<file path="src/rtl/trig_ctrl_pkg.sv">
// Shared constants and types for the trigger generator control block.
package trig_ctrl_pkg;

  // Register map
  localparam logic [1:0] ADDR_MASK_LO = 2'd0;
  localparam logic [1:0] ADDR_MASK_HI = 2'd1;
  localparam logic [1:0] ADDR_OFFSET  = 2'd2;
  localparam logic [1:0] ADDR_CTRL    = 2'd3;

  // Control register bit indices
  localparam int CTRL_COMMIT = 0;
  localparam int CTRL_START  = 1;
  localparam int CTRL_STOP   = 2;
  localparam int CTRL_GENRST = 3;

  // Beam mask split across the DSP B (low) and A (high) input registers
  localparam int MASK_B_BITS = 18;
  localparam int MASK_A_BITS = 30;
  localparam int MASK_BITS   = MASK_B_BITS + MASK_A_BITS;

  typedef enum logic [1:0] {
    ST_IDLE       = 2'd0,
    ST_WAIT_QUIET = 2'd1,
    ST_COMMIT     = 2'd2,
    ST_RESET      = 2'd3
  } state_t;

  // Bits [MASK_BITS-1:nbeams] set: beams that do not exist stay masked.
  function automatic logic [MASK_BITS-1:0] forced_mask(input int nbeams);
    logic [MASK_BITS:0] lo;
    lo = ({{MASK_BITS{1'b0}}, 1'b1} << nbeams) - {{MASK_BITS{1'b0}}, 1'b1};
    return ~lo[MASK_BITS-1:0];
  endfunction

endpackage

</file>
<file path="src/rtl/trig_gen_ctrl.sv">
// Trigger generator control: stages the beam mask into the DSP A/B
// registers, commits it once trigger activity has been quiet, issues
// run start/stop pulses and a stretched generator reset.
module trig_gen_ctrl
  import trig_ctrl_pkg::*;
#(
  parameter int NBEAMS         = 48,
  parameter int QUIET_CYCLES   = 8,
  parameter int RST_CYCLES     = 16,
  parameter int COMMIT_TIMEOUT = 1023
) (
  input  logic                 ifclk,
  input  logic                 ifclk_rstn,
  input  logic                 reg_wr_i,
  input  logic [1:0]           reg_addr_i,
  input  logic [31:0]          reg_dat_i,
  input  logic                 trig_active_i,
  output logic [MASK_BITS-1:0] mask_o,
  output logic [1:0]           mask_wr_o,
  output logic                 mask_update_o,
  output logic [11:0]          offset_o,
  output logic                 runrst_o,
  output logic                 runstop_o,
  output logic                 gen_rst_o,
  output logic                 busy_o,
  output logic                 overrun_o,
  output logic [7:0]           commit_cnt_o
);

  localparam logic [MASK_BITS-1:0] FORCE = forced_mask(NBEAMS);

  localparam int QW  = $clog2(QUIET_CYCLES + 1);
  localparam int TW  = $clog2(COMMIT_TIMEOUT + 1);
  localparam int RW  = (RST_CYCLES > 1) ? $clog2(RST_CYCLES + 1) : 1;

  localparam logic [QW-1:0] QMAX = QW'(QUIET_CYCLES);
  localparam logic [TW-1:0] TMAX = TW'(COMMIT_TIMEOUT);
  localparam logic [RW-1:0] RMAX = RW'(RST_CYCLES - 1);

  // Write decode
  logic wr_lo, wr_hi, wr_off, wr_ctrl;
  logic c_commit, c_start, c_stop, c_genrst;

  assign wr_lo    = reg_wr_i && (reg_addr_i == ADDR_MASK_LO);
  assign wr_hi    = reg_wr_i && (reg_addr_i == ADDR_MASK_HI);
  assign wr_off   = reg_wr_i && (reg_addr_i == ADDR_OFFSET);
  assign wr_ctrl  = reg_wr_i && (reg_addr_i == ADDR_CTRL);
  assign c_commit = wr_ctrl && reg_dat_i[CTRL_COMMIT];
  assign c_start  = wr_ctrl && reg_dat_i[CTRL_START];
  assign c_stop   = wr_ctrl && reg_dat_i[CTRL_STOP];
  assign c_genrst = wr_ctrl && reg_dat_i[CTRL_GENRST];

  logic unused_dat;
  assign unused_dat = ^reg_dat_i[31:MASK_A_BITS];

  // Mask staging: data and its load strobe register on the same edge so the
  // DSP captures a settled value on the following edge.
  logic [MASK_BITS-1:0] mask_q;
  logic [1:0]           mask_wr_q;

  // Mask halves and their per-half load strobes
  always_ff @(posedge ifclk or negedge ifclk_rstn) begin
    if (!ifclk_rstn) begin
      mask_q    <= '1;
      mask_wr_q <= '0;
    end else begin
      mask_wr_q <= {wr_hi, wr_lo};
      if (wr_lo)
        mask_q[MASK_B_BITS-1:0] <= reg_dat_i[MASK_B_BITS-1:0] | FORCE[MASK_B_BITS-1:0];
      if (wr_hi)
        mask_q[MASK_BITS-1:MASK_B_BITS] <= reg_dat_i[MASK_A_BITS-1:0] | FORCE[MASK_BITS-1:MASK_B_BITS];
    end
  end

  // Address offset register
  logic [11:0] offset_q;
  always_ff @(posedge ifclk or negedge ifclk_rstn) begin
    if (!ifclk_rstn) offset_q <= '0;
    else if (wr_off) offset_q <= reg_dat_i[11:0];
  end

  // Run start/stop pulses; stop wins when both are requested
  logic runrst_q, runstop_q;
  always_ff @(posedge ifclk or negedge ifclk_rstn) begin
    if (!ifclk_rstn) begin
      runrst_q  <= 1'b0;
      runstop_q <= 1'b0;
    end else begin
      runrst_q  <= c_start && !c_stop;
      runstop_q <= c_stop;
    end
  end

  // Commit / reset sequencer
  state_t        state_q, state_d;
  logic [QW-1:0] quiet_q, quiet_d;
  logic [TW-1:0] tmo_q, tmo_d;
  logic [RW-1:0] rcnt_q, rcnt_d;
  logic          pend_q, pend_d;
  logic          upd_q, upd_d;
  logic          ovr_q, ovr_d;
  logic          grst_q, grst_d;
  logic          busy_q;
  logic [7:0]    cnt_q, cnt_d;

  // Next-state logic; a generator reset request overrides everything else
  always_comb begin
    state_d = state_q;
    quiet_d = quiet_q;
    tmo_d   = tmo_q;
    rcnt_d  = rcnt_q;
    pend_d  = pend_q;
    upd_d   = 1'b0;
    ovr_d   = ovr_q;
    grst_d  = grst_q;
    cnt_d   = cnt_q;
    if (c_genrst) begin
      // A commit in flight (or arriving with the reset) resumes afterwards.
      state_d = ST_RESET;
      rcnt_d  = '0;
      grst_d  = 1'b1;
      pend_d  = pend_q || c_commit || (state_q == ST_WAIT_QUIET);
    end else begin
      case (state_q)
        ST_IDLE: begin
          if (c_commit) begin
            state_d = ST_WAIT_QUIET;
            quiet_d = '0;
            tmo_d   = '0;
          end
        end
        ST_WAIT_QUIET: begin
          if (quiet_q == QMAX) begin
            state_d = ST_COMMIT;
            upd_d   = 1'b1;
            cnt_d   = cnt_q + 8'd1;
          end else if (tmo_q == TMAX) begin
            state_d = ST_COMMIT;
            upd_d   = 1'b1;
            cnt_d   = cnt_q + 8'd1;
            ovr_d   = 1'b1;
          end else begin
            tmo_d   = tmo_q + 1'b1;
            quiet_d = trig_active_i ? '0 : quiet_q + 1'b1;
          end
        end
        ST_COMMIT: begin
          state_d = ST_IDLE;
        end
        ST_RESET: begin
          if (rcnt_q == RMAX) begin
            grst_d  = 1'b0;
            state_d = (pend_q || c_commit) ? ST_WAIT_QUIET : ST_IDLE;
            pend_d  = 1'b0;
            quiet_d = '0;
            tmo_d   = '0;
            rcnt_d  = '0;
          end else begin
            rcnt_d  = rcnt_q + 1'b1;
            pend_d  = pend_q || c_commit;
          end
        end
        default: state_d = ST_IDLE;
      endcase
    end
  end

  // Sequencer state registers; pulses and busy are registered with the state
  always_ff @(posedge ifclk or negedge ifclk_rstn) begin
    if (!ifclk_rstn) begin
      state_q <= ST_IDLE;
      quiet_q <= '0;
      tmo_q   <= '0;
      rcnt_q  <= '0;
      pend_q  <= 1'b0;
      upd_q   <= 1'b0;
      ovr_q   <= 1'b0;
      grst_q  <= 1'b0;
      busy_q  <= 1'b0;
      cnt_q   <= '0;
    end else begin
      state_q <= state_d;
      quiet_q <= quiet_d;
      tmo_q   <= tmo_d;
      rcnt_q  <= rcnt_d;
      pend_q  <= pend_d;
      upd_q   <= upd_d;
      ovr_q   <= ovr_d;
      grst_q  <= grst_d;
      busy_q  <= (state_d != ST_IDLE);
      cnt_q   <= cnt_d;
    end
  end

  assign mask_o        = mask_q;
  assign mask_wr_o     = mask_wr_q;
  assign mask_update_o = upd_q;
  assign offset_o      = offset_q;
  assign runrst_o      = runrst_q;
  assign runstop_o     = runstop_q;
  assign gen_rst_o     = grst_q;
  assign busy_o        = busy_q;
  assign overrun_o     = ovr_q;
  assign commit_cnt_o  = cnt_q;

endmodule

</file>
<file path="config.mk">
export PLATFORM = asap7
export DESIGN_NAME = trig_gen_ctrl
export DESIGN_NICKNAME = d
export VERILOG_FILES = /design/src/rtl/trig_ctrl_pkg.sv /design/src/rtl/trig_gen_ctrl.sv
export SDC_FILE = /design/constraint.sdc
export NUM_CORES = 1
export LEC_CHECK = 0
export BUFFER_PORTS_ARGS = -buffer_cell BUFx2_ASAP7_75t_R
export CAP_MARGIN = 25
export CORE_MARGIN = 2.5
export CORE_UTILIZATION = 34
export CORNER = TC
export DETAILED_ROUTE_END_ITERATION = 6
export PLACE_DENSITY_LB_ADDON = 0.1
export SLEW_MARGIN = 20
export SYNTH_ARGS = -nofsm -noshare
export SYNTH_HDL_FRONTEND = slang
export SYNTH_SLANG_ARGS = --single-unit
</file>
<file path="constraint.sdc">
# times in ps, capacitances in fF
create_clock -name ifclk -period 645 [get_ports ifclk]
set_clock_uncertainty 5 [all_clocks]
set_input_delay 32.25 -clock ifclk [delete_from_list [all_inputs] [get_ports ifclk]]
set_output_delay 32.25 -clock ifclk [all_outputs]
set_load 1 [all_outputs]
</file>
; ---- Word-level counts from Yosys, hierarchy flattened
; Cells that the tools add are included.
; W data, S select, Z words.
[classes]
n_addsub = 4
n_eq_ne = 13
n_mux = 33
bitwise = 2
n_reduce_logical = 23
[op_table]
columns = operator, count
row1 = $mux W10, 4
row2 = $pmux W10 S3, 1
row3 = $mux W4, 5
row4 = $mux W8, 2
row5 = $mux W5, 3
row6 = $pmux W4 S3, 1
row7 = $mux W1, 11
row8 = $add A10 B1 Y10 const B, 1
row9 = $eq A10 B10 Y1 const B, 1
row10 = $mux W2, 5
row11 = $logic_and A1 B1 Y1, 9
row12 = $add A8 B1 Y8 const B, 1
row13 = $eq A2 B2 Y1 const B, 4
row14 = $ne A2 B2 Y1 const B, 4
row15 = $pmux W2 S4, 1
row16 = $reduce_bool A2 Y1, 4
row17 = $reduce_and A6 Y1, 1
row18 = $add A5 B1 Y5 const B, 1
row19 = $eq A5 B4 Y1 const B, 1
row20 = $add A4 B1 Y4 const B, 1
row21 = $eq A2 B1 Y1 const B, 2
row22 = $eq A4 B4 Y1 const B, 1
row23 = $logic_not A2 Y1, 2
row24 = $reduce_and A4 Y1, 1
row25 = other kinds (6), 8
[totals]
regBits = 98
output_inout_bits = 76
word_cells = 91

; ---- Longest topological paths before layout
; Gate-level depths: netlist of the first run.
[logic_depth]
ltp_word = 9
depth_mapped = 8
mapped_depth_nobuf = 6

; ---- Worst setup path before layout of the first run
; Ideal clock, no wire load.
[synth_path]
kind = register to register
start = reg tmo_q[3]
end = reg tmo_q[7]
setup_time_ps = 28.6
arrival_ps = 273.2
required_ps = 611.4
setup_slack_ps = 338.2
path_stages_with_launch = 7
cell_sequence = DFFASRHQNx1 > OR5x1 > NOR2x2 > AOI211x1 > BUFx3 > OA211x2 > OAI22x1
[synth_between]
elab_chain_cells = 4
[synth_rtl]
columns = element, line
row1 = start: declaration, trig_gen_ctrl.sv:97  ; logic [TW-1:0] tmo_q, tmo_d;
row2 = start signal: assignment, trig_gen_ctrl.sv:184  ; tmo_q <= tmo_d;
row3 = $add A10 B1 Y10, trig_gen_ctrl.sv:143  ; tmo_d = tmo_q + 1'b1;
row4 = $mux W10, trig_gen_ctrl.sv:137  ; end else if (tmo_q == TMAX) begin
row5 = $mux W10, trig_gen_ctrl.sv:133  ; if (quiet_q == QMAX) begin
row6 = $pmux W10 S3, trig_gen_ctrl.sv:124  ; case (state_q)
; Several ways; a longest one is shown, not always the timed one. The select of a mux whose other input is x is not followed.
; A chain may end at the register's enable or synchronous reset.

; ---- Worst setup path after layout of the first run
[layout_path]
start = reg state_q[1]
end = reg tmo_q[3]
[layout_between]
elab_chain_cells = 3
[layout_rtl]
columns = element, line
row1 = start: declaration, trig_gen_ctrl.sv:95  ; state_t state_q, state_d;
row2 = start signal: assignment, trig_gen_ctrl.sv:182  ; state_q <= state_d;
row3 = $eq A2 B2 Y1 (tied with other cells), trig_gen_ctrl.sv:124
row4 = $ne A2 B2 Y1 (no line) / $reduce_bool A3 Y1 (equally long branches), --
row5 = $reduce_and A6 Y1 (no line), --
; Several ways; a longest one is shown, not always the timed one.

==> metrics.md, run 1 <==
| Metric | Value |
|---|---|
| Worst-Margin Slew | around 210 ps |
| Clock Root Buffer | BUFx4 |
| I/O Pins | 114 |
| Per-cell routed wire length | ~1.9 microns |
| DP Area | 80.85 sq um |
| CTS H-Tree Depth | 3 |
| Setup-failing EPs final | 0 |
| Worst Hold Class | in2reg |
| Max Slew Vio Count | 0 |
| Gpl congestion | around 0.54 |
| 1st-iter DRT viols | 124 |
| Via Count | between 4000 and 5000 |
| Syn. warnings | 1 |
| Drt drc | 0 |
| Total wire length | ~1600 microns |
| Max clock buf depth | 2 |
| I/O Buffers | 111 |
| Period utilization | 0.6405 |
| Biggest area consumer among synthesized cells | DFFASRHQNx1 |
| Post-synthesis adder-cell area fraction | 0 |
| Ant diodes | 0 |
| Worst-path clk slew | 30 ps |
| Worst-Skew Late Latency | 67 ps |
| Core ar. | 191.8 sq um |
| M3 routed WL | 700 microns |
| Final hold viol count | 0 |
| Setup_tns | 0 ps |
| Critical path type | reg2reg |
| Final instance area | 87.86 sq um |
| Max frequency | 2421 MHz |
| Global-route wire length before repair | 2439 microns |
| Synth unique cells | 32 |
| Area Overhead vs Synth | 31.46% |
| Worst VDD drop | a little under 0.002 V |
| Synth Area per Inst | about 0.15 sq um |
| Die X-Extent | 19.02 microns |
| Number of iterations in the first detailed-routing pass | 4 |
| Top-count cell post-synth | DFFASRHQNx1 |
| CP Data Required Time | 685 ps |
| Routed Antenna Nets | 0 |
| Ys flop type | DFFASRHQNx1 |
| Register area share after synthesis | 0.5558 |
| Post-CTS Resized | 0 |
| WP data arrival | 453 ps |
| Largest net degree at the start of global routing | 59 |
| Post-CTS Hold Buffers | 62 |
| Status | finished, final reports clean |
| CTS sink cnt | 98 |
| Initial Util | 0.3484 |
| CP max FO | 14 |
| Register bit count reported by yosys | 98 |
| Cells after Synth | approximately 460 |
| CTS tree | done |
| Minimum clock period | between 400 and 500 ps |
| CP startpoint kind | flip-flop |
| Total GRT Usage | 0.05204 |
| Simple-gate share of the synthesized area | 0.1904 |
| Post-synth top cells | DFFASRHQNx1, INVx1, NOR2x1 |
| Maxcap violations | 0 |
| CTS Buf Count | 9 |
| Routed wl M4 | 115 microns |
| Share of cells above drive strength 1 | 0.3237 |
| Post-CTS Setup Bufs | 0 |
| Die area | 361.8 sq um |
| Row cnt | 51 |
| Static Leak | 0.05525 uW |
| Post-Syn Area | 66.84 sq um |
| Asr flop ratio synth | 1.000 |
| Largest family of logic cells by synthesized area | simple AND/OR/NAND/NOR gates |
| Synth top area cells | DFFASRHQNx1, NOR2x1, AO21x1 |
| Final net count | 762 |
| Worst setup EP type | flip-flop |
| Slew headroom | 0.3328 |
| Finished Core Util | 0.4580 |
| Vias in the first global route | 4552 |
| RSZ-0062 raised after global routing | false |
| Congestion Overflow GR | 0 |
| Power per cell area | 5857 nW/um^2 |
| XOR/XNOR share of the synthesized area | 0.01920 |
| M2 Routed Length | 648 microns |
| Routed vias/inst | 5.830 |
| Compound-Gate Fraction of Synth Area | 0.1473 |
| Die span in y | 19.02 microns |
| Post-synth top area share | 0.5558 |
| HPWL Detailed | 1121 microns |
## metal layers
layer  GRT usage  share of wire  up-vias
M6             0              0        0
M5       0.02274          0.056        0
M7             0              0        -
M4       0.01787          0.074       74
M1             -              -     1877
M2        0.1175           0.42     2658
M3       0.09732           0.45      236
## metrics by stage
stage / hold WS (ps) / power, uW / cells / setup WS [ps]
3_5_place_dp: 51.09 / 414.8 / 748 / 240.5
6_report: 2.791 / 514.6 / 831 / 231.9
2_1_floorplan: 0.5824 / 366.5 / 552 / 338.2
3_3_place_gp: 50.90 / 413.0 / 748 / 245.9
4_1_cts: 0.4518 / 519.6 / 826 / 232.4
5_1_grt: 0.09485 / 538.4 / 831 / 219.0
## state kept, by name, indices dropped and copies added, names as in the netlist, 2 cells and up
name,flops
mask_o,48
state_q,2
tmo_q,10
commit_cnt_o,8
rcnt_q,5
quiet_q,4
mask_wr_o,2
offset_o,12
## cells in the final DEF (no fill, tap or decap), types with 2 or more instances in the layout
cell type and n:
AOI211x1 2, OR3x1 16, AO21x1 62, INVx1 92
XNOR2x2 8, AND2x2 4, BUFx4 9, BUFx2 176
AND3x1 14, NOR2x1 65, NAND2x1 18, OR2x2 7
OR4x1 6, OAI22x1 12, BUFx16f 2, INVx3 2
INVx4 2, AOI21x1 4, TIEHIx1 98, OA211x2 12
OR5x1 3, BUFx3 3, DFFASRHQNx1 98
## worst max-delay path, stage by stage (launching register included)
cell,delay (ps)
DFFASRHQNx1,106
NOR3x1,37
AO211x2,35
AOI211x1,68
INVx3,24
OR3x1,75
OAI22x1,32
## cell type report
type | instances | area (sq um)
fill | 1010 | 104.0
sequential | 98 | 37.15
multi-input combinational | 242 | 23.85
timing repair buffer | 181 | 13.81
tie | 98 | 4.287
inverter | 94 | 4.155
tap | 102 | 2.974
clock buffer | 11 | 1.166
clock inverter | 5 | 0.4666
## report_power, final
part           switching (uW)  internal [uW]
Clock                    63.3           36.2
Sequential               34.3            193
Combinational            92.9           95.1
Total                     191            324
## path summary, 6_finish.rpt
check,start,endpoint,slack [ps],depth (start not counted)
setup / recovery,state_q[1]$_DFF_PN0_,tmo_q[3]$_DFFE_PN0P_,232,6
hold / removal,reg_dat_i[0],mask_o[0]$_DFFE_PN1P_,3,3
setup reg to reg,state_q[1]$_DFF_PN0_,tmo_q[3]$_DFFE_PN0P_,232,6
hold reg to reg,overrun_o$_DFFE_PN0P_,overrun_o$_DFFE_PN0P_,50,1
max in group asynchronous,ifclk_rstn,mask_o[26]$_DFFE_PN1P_,479,5
min in group asynchronous,ifclk_rstn,offset_o[4]$_DFFE_PN0P_,5,4
## kinds of logic (layout without fill, tap and decap cells)
| group | count (synthesis) | after routing |
|---|---|---|
| buf+inv | 114 | 291 |
| flops | 98 | 98 |
| other cells | 1 | 98 |
| simple gates | 139 | 139 |
| xor+xnor | 8 | 8 |
| compound gates | 95 | 95 |
No activity file was read; power rests on OpenSTA's default activity.
==> run 2, diff against run 1 <==
clock period = 352 ps   (was 645 ps; I/O delays follow)
==> run 2 against run 1 <==
  * Register-to-register slack got worse by 210 ps
  * Design area rose by 4.8%
  * Combinational power is 110% higher
  * Critical path type unchanged
==> metrics.md, run 2 (synthesis results as in run 1) <==
| Metric | Value |
|---|---|
| Status | finished, final reports clean |
| Slew headroom | 0.5878 |
| Largest net degree at the start of global routing | 45 |
| Period utilization | 0.9441 |
| 1st-iter DRT viols | 91 |
| Initial Util | 0.3484 |
| Routed vias/inst | roughly 5.6 |
| Setup-failing EPs final | 0 |
| Via Count | 5021 |
| CP Data Required Time | 394 ps |
| Worst-path clk slew | 31 ps |
| M2 Routed Length | 637 microns |
| Worst hold slack | 3.581 ps |
| Congestion Overflow GR | 0 |
| M3 routed WL | roughly 780 microns |
| Power per cell area | 10600 nW/um^2 |
| Clock Root Buffer | BUFx4 |
| Routed wl M4 | 125 microns |
| Vias in the first global route | roughly 4800 |
| Total GRT Usage | 0.05436 |
| Reg area | 37.15 sq um |
| Worst-Skew Late Latency | 67 ps |
| Per-cell routed wire length | 1.838 microns |
| Most frequent cells in the layout | BUFx2, DFFASRHQNx1, TIEHIx1 |
| CP max FO | 9 |
| Worst VDD drop | 0.002625 V |
| CP startpoint kind | flip-flop |
| Total design power | between 900 and 1000 uW |
| Largest stage delay, worst path | approximately 80 ps |
| CTS tree | done |
| Ant diodes | 0 |
| Max clock buf depth | 2 |
| Area Overhead vs Synth | 37.83% |
| Share of cells above drive strength 1 | 0.3752 |
| CP bufs+invs | 1 |
| Total wire length | 1638 microns |
| Core ar. | ~190 sq um |
| Row cnt | between 50 and 60 |
| CTS sink cnt | 98 |
| CTS Buf Count | 9 |
| CTS H-Tree Depth | 3 |
| Gpl congestion | between 0.5 and 0.6 |
| Worst setup EP type | flip-flop |
| Max frequency | 3009 MHz |
| Minimum clock period | 332.3 ps |
| Die X-Extent | ~19 microns |
| Worst-Margin Slew | ~130 ps |
| Fill cells | between 1000 and 1500 |
| RSZ-0062 raised after global routing | false |
| Post-CTS Resized | 0 |
| I/O Buffers | 111 |
| Area of the multi-input gates | between 20 and 25 sq um |
| CP Cell Sequence | OR5x1, NOR2x2, AOI211x1, BUFx3, OA211x2, OAI22x1 |
| Die span in y | 19.02 microns |
| WP data arrival | 375 ps |
| Highest-delay cell along the critical path | DFFASRHQNx1 |
| Global-route wire length before repair | 2548 microns |
| Number of iterations in the first detailed-routing pass | 3 |
| Die area | 361.8 sq um |
| Number of flip-flops in the largest register | 48 |
| HPWL Detailed | approximately 1200 microns |
| Leading cell type in the layout, fill and taps excluded | BUFx2 |
| Worst Hold Class | in2reg |
| I/O Pins | roughly 110 |
| Maxcap violations | 0 |
| Setup_tns | 0 ps |
| Static Leak | a little over 0.06 uW |
| Final net count | a little over 800 |
| Final hold viol count | 0 |
| Routed Antenna Nets | 0 |
| Critical path type | reg2reg |
| Max Slew Vio Count | 0 |
| Cell family with most CP delay | compound AO/OA/AOI/OAI gates |
| Drt drc | 0 |
[run 2: cell count changes in the layout (fill, tap and decap cells not counted), moves of 2 or more]
cell and change:
BUFx3 +15, BUFx6f +3, BUFx16f -2, BUFx2 +43
[run 2: final cells by class]
| type | instances | area share |
|---|---|---|
| Tap cell | 102 | 0.03229 |
| Sequential cell | 98 | 0.4033 |
| Multi-Input combinational cell | 242 | 0.2589 |
| Tie cell | 98 | 0.04653 |
| Clock buffer | 9 | 0.009972 |
| Clock inverter | 7 | 0.007123 |
| Timing Repair Buffer | 241 | 0.1967 |
| Inverter | 94 | 0.04511 |
[run 2: power breakdown]
part | internal [uW] | leakage, uW | total [uW] | switching [uW]
clock | 57.5 | 0.00187 | 179 | 122
sequential | 353 | 0.0166 | 407 | 54.0
combinational | 202 | 0.0419 | 391 | 188
[run 2: worst paths after layout]
kind	cells after the start	end	startpoint	slack [ps]
min in group asynchronous	5	offset_o[1]$_DFFE_PN0P_	ifclk_rstn	4
hold reg to reg	1	overrun_o$_DFFE_PN0P_	overrun_o$_DFFE_PN0P_	50
setup / recovery	6	tmo_q[8]$_DFFE_PN0P_	tmo_q[6]$_DFFE_PN0P_	20
hold / removal	4	runrst_o$_DFF_PN0_	reg_addr_i[0]	4
max in group asynchronous	5	mask_o[17]$_DFFE_PN1P_	ifclk_rstn	243
setup reg to reg	6	tmo_q[8]$_DFFE_PN0P_	tmo_q[6]$_DFFE_PN0P_	20
[run 2: worst min-delay path: stages]
cell    delay [ps]
BUFx2           17
AND3x1          22
AND3x1          20
BUFx2           17
[run 2: metal layers]
layer / vias to the layer above / track usage / part of all wire
M1: 1997 / - / -
M2: 2739 / 0.1186 / 0.39
M3: 212 / 0.1057 / 0.47
M4: 73 / 0.01766 / 0.076
M5: 0 / 0.02406 / 0.059
M6: 0 / 0 / 0
M7: - / 0 / 0
[run 2: metrics by stage]
step           instance area [sq um]  setup WS [ps]    util  instances
5_1_grt                        92.12          8.644  0.4802        891
6_report                       92.12          19.67  0.4802        891
2_1_floorplan                  71.08          45.18       -        552
4_1_cts                        91.88          6.292  0.4789        889
3_3_place_gp                   82.36          12.51  0.4293        764
3_5_place_dp                   82.36          9.204  0.4293        764
[run 2: timing repair]
action | in CTS | in global routing
setup buffers | 0 | 2
endpoints found under the setup margin | 0 | 8
hold buffers | 109 | 0
hold endpoints to repair | 93 | 0
